## config.mk

```make
export PLATFORM = asap7
export DESIGN_NAME = param_clk_divider
export DESIGN_NICKNAME = d
export VERILOG_FILES = /design/src/rtl/param_clk_divider.sv
export SDC_FILE = /design/constraint.sdc
export NUM_CORES = 1
export LEC_CHECK = 0
export BUFFER_PORTS_ARGS = -buffer_cell BUFx2_ASAP7_75t_R
export CORE_ASPECT_RATIO = 1.5
export CORE_MARGIN = 2
export CORE_UTILIZATION = 57
export CORNER = TC
export DETAILED_ROUTE_END_ITERATION = 10
export GPL_ROUTABILITY_DRIVEN = 0
export MAX_ROUTING_LAYER = M5
export PLACE_DENSITY = 0.81
export SYNTH_ARGS = -nofsm -noshare
export SYNTH_HDL_FRONTEND = slang
export SYNTH_SLANG_ARGS = --single-unit
export TNS_END_PERCENT = 5
```

## constraint.sdc

```tcl
# times in ps, capacitances in fF
create_clock -name i_ref_clk -period 420 [get_ports i_ref_clk]
set_clock_uncertainty 10 [all_clocks]
set_input_delay 0 -clock i_ref_clk [delete_from_list [all_inputs] [get_ports i_ref_clk]]
set_output_delay 0 -clock i_ref_clk [all_outputs]
set_load 2 [all_outputs]
```

## src/rtl/param_clk_divider.sv

```systemverilog
// Divides i_ref_clk by a runtime ratio; ratio, start and stop take effect only at period boundaries.
// Outputs are registered; a start request is answered with o_div_clk=1 and o_div_tick=1 on the next edge. No backpressure.
module param_clk_divider #(
  parameter int DIV_WIDTH     = 8,
  parameter bit DUTY_ROUND_UP = 1'b0
) (
  input  logic                 i_ref_clk,
  input  logic                 i_rst_n,
  input  logic                 i_clk_en,
  input  logic [DIV_WIDTH-1:0] i_div_ratio,
  output logic                 o_div_clk,
  output logic                 o_div_tick,
  output logic                 o_active,
  output logic [DIV_WIDTH-1:0] o_ratio_cur
);

  localparam logic [DIV_WIDTH-1:0] ONE  = DIV_WIDTH'(1);
  localparam logic [DIV_WIDTH-1:0] TWO  = DIV_WIDTH'(2);
  localparam logic [DIV_WIDTH:0]   ONE1 = (DIV_WIDTH+1)'(1);

  typedef enum logic {IDLE = 1'b0, RUN = 1'b1} state_t;

  state_t               state;
  logic [DIV_WIDTH-1:0] cnt;
  logic [DIV_WIDTH-1:0] cnt_nxt;
  logic [DIV_WIDTH:0]   high_len;
  logic                 start_ok;
  logic                 boundary;

  // One extra bit keeps (R+1)>>1 exact for R = 2^DIV_WIDTH-1.
  assign high_len = DUTY_ROUND_UP ? (({1'b0, o_ratio_cur} + ONE1) >> 1)
                                  : ({1'b0, o_ratio_cur} >> 1);
  assign cnt_nxt  = cnt + ONE;
  assign start_ok = i_clk_en && (i_div_ratio >= TWO);
  assign boundary = (cnt == (o_ratio_cur - ONE));
  assign o_active = (state == RUN);

  always_ff @(posedge i_ref_clk or negedge i_rst_n) begin
    if (!i_rst_n) begin
      state       <= IDLE;
      cnt         <= '0;
      o_div_clk   <= 1'b0;
      o_div_tick  <= 1'b0;
      o_ratio_cur <= '0;
    end else begin
      case (state)
        IDLE: begin
          cnt <= '0;
          if (start_ok) begin
            state       <= RUN;
            o_ratio_cur <= i_div_ratio;
            o_div_clk   <= 1'b1;
            o_div_tick  <= 1'b1;
          end else begin
            o_div_clk  <= 1'b0;
            o_div_tick <= 1'b0;
          end
        end
        RUN: begin
          if (boundary) begin
            cnt <= '0;
            if (start_ok) begin
              o_ratio_cur <= i_div_ratio;
              o_div_clk   <= 1'b1;
              o_div_tick  <= 1'b1;
            end else begin
              state      <= IDLE;
              o_div_clk  <= 1'b0;
              o_div_tick <= 1'b0;
            end
          end else begin
            // cnt stays below R_cur-1 here, so the increment never wraps.
            cnt        <= cnt_nxt;
            o_div_clk  <= ({1'b0, cnt_nxt} < high_len);
            o_div_tick <= 1'b0;
          end
        end
        default: state <= IDLE;
      endcase
    end
  end

endmodule

```

==> results of run 1 <==
[tightest hold or removal path, cell delays in order]
cell and delay (ps):
BUFx2 15, BUFx2 18, BUFx2 18, INVx1 8, NAND2x1 8, OA21x2 15
[layout make-up]
cell class / instances / area, um^2
Tap cell: 52 / 1.52
Sequential cell: 19 / 7.20
Timing Repair Buffer: 51 / 3.76
Inverter: 21 / 0.919
Tie cell: 19 / 0.831
Clock buffer: 4 / 0.423
Fill cell: 172 / 7.86
Multi-Input combinational cell: 98 / 10.8
[through the flow]
stage / cell area [um^2] / power [mW] / setup WS [ps] / hold slack [ps]
after detailed placement: 23.1 / 0.369 / 58.4 / 4.36
after CTS: 25.5 / 0.405 / 50.4 / 3.02
after global placement: 23.1 / 0.364 / 63.8 / 3.67
after global routing: 25.5 / 0.421 / 35.5 / 2.95
after floorplan: 20.9 / 0.341 / 90.9 / -31.2
final: 25.5 / 0.405 / 47.3 / 5.14
[power groups by stage]
stage               clock network (mW)  logic, mW  registers (mW)
detailed placement                   0      0.236           0.133
floorplan                            0      0.230           0.112
CTS                             0.0342      0.240           0.131
global placement                     0      0.232           0.132
finish                          0.0339      0.241           0.131
global route                    0.0360      0.252           0.134
[layer usage]
layer	up-vias	GRT usage, %	share of wire, %
M4	15	1.77	7.5
M2	858	9.55	33
M7	-	-	0
M3	70	11.3	55
M6	0	-	0
M5	0	2.40	4.7
M1	599	-	-
[cells by family after synthesis]
logic type / after synthesis / share of synthesized area (%)
AO/OA/AOI/OAI: 37 / 22.4
XOR/XNOR: 11 / 8.92
adder cells (fa/ha/maj): 1 / 0.653
buffers and inverters: 30 / 10.0
flip-flops: 19 / 35.8
other: 1 / 0.218
AND/OR/NAND/NOR: 49 / 22.0
[flip-flops by register name, indices dropped and copies added, names as in the netlist]
name and count:
o_ratio_cur 8, o_div_tick 1, cnt 8, o_div_clk 1
o_active 1
[worst max path at each step]
stage | end | slack (ps) | cells after the start
after detailed placement | o_ratio_cur[7] | 58 | 8
after global routing | o_ratio_cur[3] | 35 | 9
after CTS | o_ratio_cur[1] | 50 | 9
final | o_ratio_cur[5] | 47 | 9
after floorplan | o_ratio_cur[6] | 91 | 8
after global placement | o_ratio_cur[7] | 64 | 8
[placed cells by master, fill, tap and decap left out, types with 3 or more instances in the layout]
cell	n
AOI21x1	5
OA211x2	4
BUFx3	3
INVx1	21
AND3x1	11
TIEHIx1	19
OR2x2	4
AO21x1	4
BUFx2	51
OR4x1	4
NOR2x1	4
DFFASRHQNx1	19
XNOR2x2	4
AO31x2	3
OA21x2	10
AND2x2	6
XOR2x2	5
OR3x1	5
OAI21x1	7
NAND2x1	12
==> impl_summary.txt, run 1 <==
----------------------------------------------------
[Status]
  Status ... complete, no violations

[Synthesis]
  Area share of the largest cell type after synthesis ... 35.8%
  Commonest cells in the netlist ... 21 x INVx1, 19 x DFFASRHQNx1, 12 x NAND2x1
  Netlist cell types ... 30
  Most common cell in the synthesized netlist ... INVx1
  Avg Cell Area, Syn ... 0.136 um^2
  FFs w/ async S/R, synth ... 100%
  Number of synthesized register bits ... 19
  Fraction of the yosys area taken by sequential cells ... 35.8%
  Post-Syn Area ... 20.1 um^2
  Gate count of the mapped netlist ... 148
  Most common flop cell mapped by yosys ... DFFASRHQNx1
  Largest cells by area after synthesis ... DFFASRHQNx1 36%, NAND2x1 5.2%, OA21x2 5.1%, AND3x1 4.8%, INVx1 4.6%
  Count of warnings emitted by yosys ... 1
  Synth area leader ... DFFASRHQNx1

[Floorplanning]
  Die width ... 8.85 um
  Top-Level Pins ... 22
  Initial core utilization ... 60.3%
  Count of standard-cell rows ... 26
  Core region area ... 33.4 um^2
  Overall die area ... 99.8 um^2
  Height of the die ... 11.3 um

[Run]
  Max cap viols ... 0

[CTS]
  Clock transition at the registers of the reported paths ... 33 ps
  # H-tree levels ... 1
  Clock tree from TritonCTS ... done
  Number of buffers on the longest clock path ... 2
  Num CTS Buffers ... 3
  Setup Buffers After CTS ... 0
  Total number of clock tree sinks ... 19
  Clock latency of the later-clocked register in the worst-skew pair ... 46 ps
  Post_cts resized ... 0
  Hold-fix buffers at CTS ... 27
  Cell at the root of the clock tree ... BUFx2

[Timing]
  Count of pins over their slew limit ... 0
  Actual slew at the worst max-slew pin ... 83.9 ps
  Unrepaired setup endpoints after global routing ... no
  Post-route setup TNS ... 0 ps
  Min Clock Period, post-route ... 373 ps
  Finish-stage setup viols ... 0
  Total count of hold-check failures in the final report ... 0
  Max_slew headroom ... 73.8%
  Post-route fraction of the period consumed by the critical path ... 88.7%
  F_max ... 2.68 GHz

[Setup path]
  Critical path data arrival time ... 393 ps
  Buf/Inv on CP ... 2
  Critical R2R Launch ... o_ratio_cur[1]
  Req. time, crit path ... 440 ps
  CP startpoint kind ... flop
  Capture instance of the worst register-to-register path ... o_ratio_cur[5]
  Sequence of cells on the critical path ... AND4x2 -> AND2x2 -> XNOR2x1 -> OA211x2 -> AO32x1 -> BUFx3 -> NAND2x1 -> BUFx2 -> OAI21x1
  Kind of critical path ... flop to flop
  FF-to-FF path depth ... 9
  Delay of the slowest cell on the worst path ... 82 ps
  Launch point of the worst path ... o_ratio_cur[1]
  Internal reg-to-reg setup slack ... 47 ps
  Biggest fanout along the worst timing path ... 15
  Library cell contributing the largest single delay on the critical path ... DFFASRHQNx1
  Nature of the critical path endpoint ... flop
  Gate family responsible for the most delay along the worst path ... simple AND/OR/NAND/NOR gates

[Drt]
  M3 WL ... 221 um
  Final wirelength ... 402 um
  M4 wirelength from detailed routing ... 30 um
  Wirelength per Cell ... 1.52 um
  First DRT Iteration DRCs ... 25
  Router iterations before antenna repair ... 2
  Antenna viol nets, final ... 0
  Wire length on M2 ... 131 um
  Vias post-DR ... 1542
  Vias per cell ... 5.84
  Detailed-route DRC error count ... 0

[Min path]
  Cell depth of the worst min-delay path ... 6
  Start point of the worst hold path ... i_div_ratio[7]
  Tightest Hold Check Type ... primary input to flop
  Worst Hold Path EP ... o_ratio_cur[7]

[GRT]
  Vias in the first global route ... 1525
  Maximum number of pins on one net before global-route repair ... 20
  Remaining Overflow, GRT ... 0
  Total global-route track usage ... 6.73%
  Global-route wire length before repair ... 672 um

[Pwr]
  Power per standard cell area ... 15900 mW/mm^2
  Clock network fraction of design power ... 8.4%
  Largest voltage drop on the vdd net ... 0.00543 V
  Switching part of the total ... 40.8%
  Internal power contribution ... 240 uW
  Static leakage power ... 17.9 nW
  Sequential share of power ... 32.3%
  Combinational power share ... 59.4%
  Net switching power of the design ... 166 uW

[Placed design]
  Post-detailed-placement half-perimeter wirelength ... 309 um
  Cell total after placement ... 233
  Number of input and output port buffers inserted ... 21

[Cells and area]
  Antenna diode instance count ... 0
  Fraction of final layout cells sized beyond drive strength 1 ... 44.3%
  Core utilization of the finished layout ... 76.4%
  Nets ... 224
  Final cell count without fillers ... 264
  Area growth from synthesis to layout ... 26.8%

----------------------------------------------------
Note: power is estimated with default switching activity, not from simulation.
==> inputs of run 2 (changes only) <==
CELL_PAD_IN_SITES_DETAIL_PLACEMENT = 0   (was default)
CELL_PAD_IN_SITES_GLOBAL_PLACEMENT = 1   (was default)
CORE_UTILIZATION = 46   (was 57)
PLACE_DENSITY = default   (was 0.81)
PLACE_DENSITY_LB_ADDON = 0.1   (was default)
==> run 2 against run 1 <==
Against the previous run: largest power group unchanged; first-iteration DRC count down 44%; final cell count increased by 2.3%; global-route usage fell by 1.1 points; critical path depth is the same; clock power is 4% higher; utilization decreased by 15 points; register-to-register slack better by 4 ps; die area up 14%; sequential cell count did not move.
==> impl_summary.txt, run 2 (synthesis results as in run 1) <==
----------------------------------------------------
[Status]
  Status ... complete, no violations (unchanged)

[GRT]
  Global-route wire length before repair ... 645 um (was 672 um)
  Maximum number of pins on one net before global-route repair ... 20 (unchanged)
  Total global-route track usage ... 5.59% (was 6.73%)
  Vias in the first global route ... 1504 (was 1525)
  Remaining Overflow, GRT ... 0 (unchanged)

[Setup path]
  Launch point of the worst path ... o_ratio_cur[1] (unchanged)
  Critical path data arrival time ... 387 ps (was 393 ps)
  CP startpoint kind ... flop (unchanged)
  Library cell contributing the largest single delay on the critical path ... DFFASRHQNx1 (unchanged)
  Nature of the critical path endpoint ... flop (unchanged)
  Sequence of cells on the critical path ... AND4x2 -> AND2x2 -> XNOR2x1 -> OA211x2 -> AO32x1 -> BUFx3 -> NAND2x1 -> BUFx2 -> OAI21x1 (unchanged)
  Internal reg-to-reg setup slack ... 52 ps (was 47 ps)
  FF-to-FF path depth ... 9 (unchanged)
  Biggest fanout along the worst timing path ... 17 (was 15)
  Critical R2R Launch ... o_ratio_cur[1] (unchanged)
  Kind of critical path ... flop to flop (unchanged)
  Capture instance of the worst register-to-register path ... o_ratio_cur[3] (was o_ratio_cur[5])
  Delay of the slowest cell on the worst path ... 82 ps (about the same)
  Worst setup path end ... o_ratio_cur[3] (was o_ratio_cur[5])
  Req. time, crit path ... 439 ps (was 440 ps)

[CTS]
  Post_cts resized ... 0 (unchanged)
  Cell at the root of the clock tree ... BUFx2 (unchanged)
  Total number of clock tree sinks ... 19 (unchanged)
  Clock tree from TritonCTS ... done (unchanged)
  # H-tree levels ... 1 (unchanged)
  Clock latency of the later-clocked register in the worst-skew pair ... 47 ps (was 46 ps)
  Clock transition at the registers of the reported paths ... 35 ps (was 33 ps)
  Num CTS Buffers ... 3 (unchanged)
  Number of buffers on the longest clock path ... 2 (unchanged)

[Cells and area]
  Cell area after layout ... 25.7 um^2 (was 25.5 um^2)
  Nets ... 224 (unchanged)
  Total of fill cells in the finished design ... 262 (was 172)
  Commonest non-fill, non-tap cells in the layout ... 51 x BUFx2, 21 x INVx1, 19 x DFFASRHQNx1, 19 x TIEHIx1, 12 x NAND2x1 (unchanged)
  Area growth from synthesis to layout ... 27.7% (was 26.8%)
  Fraction of final layout cells sized beyond drive strength 1 ... 44.3% (unchanged)
  Most common cell after layout, fill and taps aside ... BUFx2 (unchanged)
  Antenna diode instance count ... 0 (unchanged)
  Biggest regs ... cnt x8, o_ratio_cur x8 (unchanged)
  Final cell count without fillers ... 270 (was 264)

[Drt]
  M4 wirelength from detailed routing ... 29 um (was 30 um)
  Detailed-route DRC error count ... 0 (unchanged)
  Vias per cell ... 5.55 (was 5.84)
  Wirelength per Cell ... 1.46 um (was 1.52 um)
  Final wirelength ... 394 um (was 402 um)
  First DRT Iteration DRCs ... 14 (was 25)
  Router iterations before antenna repair ... 2 (unchanged)
  Wire length on M2 ... 128 um (was 131 um)
  Vias post-DR ... 1498 (was 1542)
  Antenna viol nets, final ... 0 (unchanged)
  M3 WL ... 217 um (was 221 um)

[Run]
  Max cap viols ... 0 (unchanged)

[Floorplanning]
  Count of standard-cell rows ... 29 (was 26)
  Top-Level Pins ... 22 (unchanged)
  Die width ... 9.40 um (was 8.85 um)
  Core region area ... 41.9 um^2 (was 33.4 um^2)
  Initial core utilization ... 48.0% (was 60.3%)
  Overall die area ... 114 um^2 (was 99.8 um^2)
  Height of the die ... 12.1 um (was 11.3 um)

[Pwr]
  Power per standard cell area ... 15700 mW/mm^2 (was 15900 mW/mm^2)
  Total power draw ... 404 uW (was 405 uW)
  Largest voltage drop on the vdd net ... 0.00510 V (was 0.00543 V)
  Static leakage power ... 17.9 nW (unchanged)

[Timing]
  Actual slew at the worst max-slew pin ... 83.8 ps (was 83.9 ps)
  Finish-stage setup viols ... 0 (unchanged)
  Total count of hold-check failures in the final report ... 0 (unchanged)
  F_max ... 2.71 GHz (was 2.68 GHz)
  Count of pins over their slew limit ... 0 (unchanged)
  Min Clock Period, post-route ... 368 ps (was 373 ps)
  Post-route setup TNS ... 0 ps (unchanged)
  Max_slew headroom ... 73.8% (about the same)
  Post-route fraction of the period consumed by the critical path ... 87.7% (was 88.7%)
  Unrepaired setup endpoints after global routing ... no (unchanged)

[Placed design]
  Post-detailed-placement half-perimeter wirelength ... 310 um (was 309 um)
  Cell total after placement ... 239 (was 233)
  Cell area reported after detailed placement ... 23.3 um^2 (was 23.1 um^2)
  Number of input and output port buffers inserted ... 21 (unchanged)

[Min path]
  Tightest Hold Check Type ... primary input to flop (unchanged)

----------------------------------------------------
[run 2: per-stage QoR]
| stage | setup WS, ps | hold WS (ps) | util (%) |
|---|---|---|---|
| finish | 51.5 | 1.10 | 61.3 |
| global route | 39.0 | 1.36 | 61.3 |
| CTS | 52.6 | 0.405 | 61.3 |
| detailed placement | 64.7 | 5.40 | 55.6 |
| global placement | 69.7 | 4.09 | 55.6 |
| floorplan | 90.9 | -31.2 | - |
[run 2: critical path: cells and delay by family (launching register included)]
family | cells | cell delay (ps)
compound gates | 3 | 68
xor+xnor | 1 | 21
buf+inv | 2 | 63
flops | 1 | 82
simple gates | 3 | 101
[run 2: metal layers]
layer | part of all wire [%] | global-route usage, % | vias to the layer above
M7 | 0 | - | -
M5 | 4.8 | 1.99 | 0
M1 | - | - | 599
M6 | 0 | - | 0
M4 | 7.4 | 1.57 | 16
M2 | 32 | 7.53 | 831
M3 | 55 | 9.60 | 52
[run 2: worst min-delay path by stage]
| stage | startpoint | slack [ps] | cells past startpoint | to |
|---|---|---|---|---|
| 3_3_place_gp | i_rst_n | 4 | 1 | o_ratio_cur[7] |
| 2_1_floorplan | i_rst_n | -31 | 0 | cnt[0] |
| 5_1_grt | i_div_ratio[0] | 1 | 6 | o_ratio_cur[0] |
| 6_report | i_div_ratio[0] | 1 | 6 | o_ratio_cur[0] |
| 4_1_cts | i_div_ratio[0] | 0.4 | 6 | o_ratio_cur[0] |
| 3_5_place_dp | i_rst_n | 5 | 1 | o_div_tick |
[run 2: layout make-up]
cell class                      count  area [um^2]  area share [%]
Clock buffer                        4        0.423            1.65
Multi-Input combinational cell     98         10.8            42.2
Tap cell                           58         1.69            6.59
Tie cell                           19        0.831            3.24
Sequential cell                    19         7.20            28.1
Timing Repair Buffer               51         3.76            14.7
Inverter                           21        0.919            3.58
[run 2: timing repair]
action                    in CTS  in global routing
hold buffers                  27                  0
setup buffers                  0                  0
hold endpoints to repair      29                  0
[run 2: where the power goes]
part           internal [mW]  total, mW  switching, mW
combinational          0.133      0.238          0.105
sequential            0.0892      0.131         0.0417
clock                 0.0173     0.0351         0.0178
==> inputs of run 3 (changes only) <==
PLACE_DENSITY_LB_ADDON = 0.25   (was 0.1)
REMOVE_ABC_BUFFERS = 1   (was default)
==> run 3 against run 2 <==
Against the previous run: via count shrank 1.1%; die area is the same; sequential power is essentially flat; critical endpoint is now o_ratio_cur[5]; largest cell class unchanged; largest power group unchanged.
==> impl_summary.txt, run 3 (synthesis results as in run 1) <==
----------------------------------------------------
[Status]
  Status ... complete, no violations (unchanged)

[Timing]
  Post-route fraction of the period consumed by the critical path ... 86.4% (was 87.7%)
  Actual slew at the worst max-slew pin ... 83.4 ps (was 83.8 ps)
  Unrepaired setup endpoints after global routing ... no (unchanged)
  Total count of hold-check failures in the final report ... 0 (unchanged)
  Post-route setup TNS ... 0 ps (unchanged)
  F_max ... 2.76 GHz (was 2.71 GHz)
  Min Clock Period, post-route ... 363 ps (was 368 ps)
  Max_slew headroom ... 73.9% (was 73.8%)
  Finish-stage setup viols ... 0 (unchanged)
  Count of pins over their slew limit ... 0 (unchanged)
  Final hold slack ... 1.76 ps (was 1.10 ps)

[GRT]
  Routing usage on M2 ... 7.25% (was 7.53%)
  Global-route layer with the greatest usage ... M3 (unchanged)
  Vias in the first global route ... 1505 (was 1504)
  M3 usage in global routing ... 9.97% (was 9.60%)
  M4 routing resource usage after global routing ... 1.53% (was 1.57%)
  Global-route wire length before repair ... 656 um (was 645 um)
  Maximum number of pins on one net before global-route repair ... 20 (unchanged)
  Total global-route track usage ... 5.62% (was 5.59%)
  Remaining Overflow, GRT ... 0 (unchanged)

[Cells and area]
  Most common cell after layout, fill and taps aside ... BUFx2 (unchanged)
  Nets ... 226 (was 224)
  Commonest non-fill, non-tap cells in the layout ... 53 x BUFx2, 21 x INVx1, 19 x DFFASRHQNx1, 19 x TIEHIx1, 12 x NAND2x1 (was 51 x BUFx2, 21 x INVx1, 19 x DFFASRHQNx1, 19 x TIEHIx1, 12 x NAND2x1)
  Fraction of final layout cells sized beyond drive strength 1 ... 44.9% (was 44.3%)
  Biggest regs ... cnt x8, o_ratio_cur x8 (unchanged)
  Area growth from synthesis to layout ... 27.8% (was 27.7%)
  Core utilization of the finished layout ... 61.4% (was 61.3%)
  Cell area after layout ... 25.7 um^2 (about the same)
  Antenna diode instance count ... 0 (unchanged)
  Total of fill cells in the finished design ... 243 (was 262)

[Placed design]
  Number of input and output port buffers inserted ... 21 (unchanged)
  Post-detailed-placement half-perimeter wirelength ... 306 um (was 310 um)
  Cell area reported after detailed placement ... 23.3 um^2 (unchanged)

[Drt]
  First DRT Iteration DRCs ... 36 (was 14)
  Vias per cell ... 5.44 (was 5.55)
  Detailed-route DRC error count ... 0 (unchanged)
  Wirelength per Cell ... 1.50 um (was 1.46 um)
  Final wirelength ... 407 um (was 394 um)
  Antenna viol nets, final ... 0 (unchanged)
  Router iterations before antenna repair ... 4 (was 2)
  Vias post-DR ... 1481 (was 1498)

[CTS]
  Clock tree from TritonCTS ... done (unchanged)
  Clock transition at the registers of the reported paths ... 39 ps (was 35 ps)
  Number of buffers on the longest clock path ... 2 (unchanged)
  Num CTS Buffers ... 3 (unchanged)
  Clock latency of the later-clocked register in the worst-skew pair ... 49 ps (was 47 ps)
  # H-tree levels ... 1 (unchanged)
  Total number of clock tree sinks ... 19 (unchanged)
  Cell at the root of the clock tree ... BUFx2 (unchanged)

[Setup path]
  Kind of critical path ... flop to flop (unchanged)
  Critical path data arrival time ... 387 ps (about the same)
  Critical R2R Launch ... o_ratio_cur[1] (unchanged)
  Biggest fanout along the worst timing path ... 18 (was 17)
  Internal reg-to-reg setup slack ... 57 ps (was 52 ps)
  Req. time, crit path ... 444 ps (was 439 ps)
  Library cell contributing the largest single delay on the critical path ... DFFASRHQNx1 (unchanged)
  FF-to-FF path depth ... 9 (unchanged)
  Capture instance of the worst register-to-register path ... o_ratio_cur[5] (was o_ratio_cur[3])
  CP startpoint kind ... flop (unchanged)
  Sequence of cells on the critical path ... AND4x2 -> AND2x2 -> XNOR2x1 -> OA211x2 -> AO32x1 -> BUFx3 -> NAND2x1 -> BUFx2 -> OAI21x1 (unchanged)
  Nature of the critical path endpoint ... flop (unchanged)
  Delay of the slowest cell on the worst path ... 84 ps (was 82 ps)

[Floorplanning]
  Top-Level Pins ... 22 (unchanged)
  Initial core utilization ... 48.0% (unchanged)
  Count of standard-cell rows ... 29 (unchanged)
  Height of the die ... 12.1 um (unchanged)
  Die width ... 9.40 um (unchanged)
  Overall die area ... 114 um^2 (unchanged)
  Core region area ... 41.9 um^2 (unchanged)

[Pwr]
  Largest voltage drop on the vdd net ... 0.00560 V (was 0.00510 V)
  Power per standard cell area ... 15500 mW/mm^2 (was 15700 mW/mm^2)
  Total power draw ... 398 uW (was 404 uW)
  Static leakage power ... 17.8 nW (was 17.9 nW)

[Run]
  Max cap viols ... 0 (unchanged)

[Min path]
  Cell depth of the worst min-delay path ... 6 (unchanged)
  Worst Hold Path EP ... o_ratio_cur[7] (was o_ratio_cur[0])
  Start point of the worst hold path ... i_div_ratio[7] (was i_div_ratio[0])
  Tightest Hold Check Type ... primary input to flop (unchanged)

----------------------------------------------------
[run 3: changes by cell type in the layout (fill, tap and decap cells not counted), sizes merged]
| cell | before | now |
|---|---|---|
| BUF | 55 | 56 |
| INV | 21 | 22 |
[run 3: routing by layer]
layer	wire [um]	part of all wire, %
M2	130	32
M3	226	56
M4	25	6.1
M5	25	6.1
M6	0	0
M7	0	0
[run 3: area by class of cell]
class	instances	area, um^2	share of cell area [%]
clock buffers	3	0.219	0.851
clock inverters	1	0.0875	0.340
inverters	21	0.919	3.57
multi-input cells	98	10.8	42.2
flip-flops and latches	19	7.20	28.0
well taps	58	1.69	6.58
tie cells	19	0.831	3.23
repair buffers	53	3.91	15.2
[run 3: power by group]
part	switching [mW]	internal (mW)	total, mW
clock	0.0186	0.00858	0.0272
combinational	0.107	0.133	0.240
sequential	0.0415	0.0891	0.131
[run 3: critical path: cells and delay by family, from the launching register on]
kind                      cells  cell delay, ps
AOI/OAI and AO/OA             3              62
xor gates and xnor gates      1              21
DFF                           1              84
and+or+nand+nor               3             102
buffers and inverters         2              62
[run 3: through the flow]
stage | worst slack (ps) | instances
6_report | 57.0 | 272
5_1_grt | 50.2 | 272
4_1_cts | 61.4 | 271
3_5_place_dp | 67.7 | 239
3_3_place_gp | 75.7 | 239
2_1_floorplan | 29.9 | 157
[run 3: how the worst max path moves through the flow]
stage                   start  slack [ps]        endpoint  depth (start not counted)
2_1_floorplan  o_ratio_cur[2]          30       o_div_clk                          6
3_3_place_gp   o_ratio_cur[1]          76  o_ratio_cur[0]                          8
3_5_place_dp   o_ratio_cur[1]          68  o_ratio_cur[7]                          8
4_1_cts        o_ratio_cur[1]          61  o_ratio_cur[1]                          9
5_1_grt        o_ratio_cur[1]          50  o_ratio_cur[1]                          9
6_report       o_ratio_cur[1]          57  o_ratio_cur[5]                          9
[run 3: what timing repair did]
action / CTS / global route
setup buffers: 0 / 0
endpoints found under the hold margin: 28 / 1
hold buffers: 28 / 1
resized for setup: 0 / 0
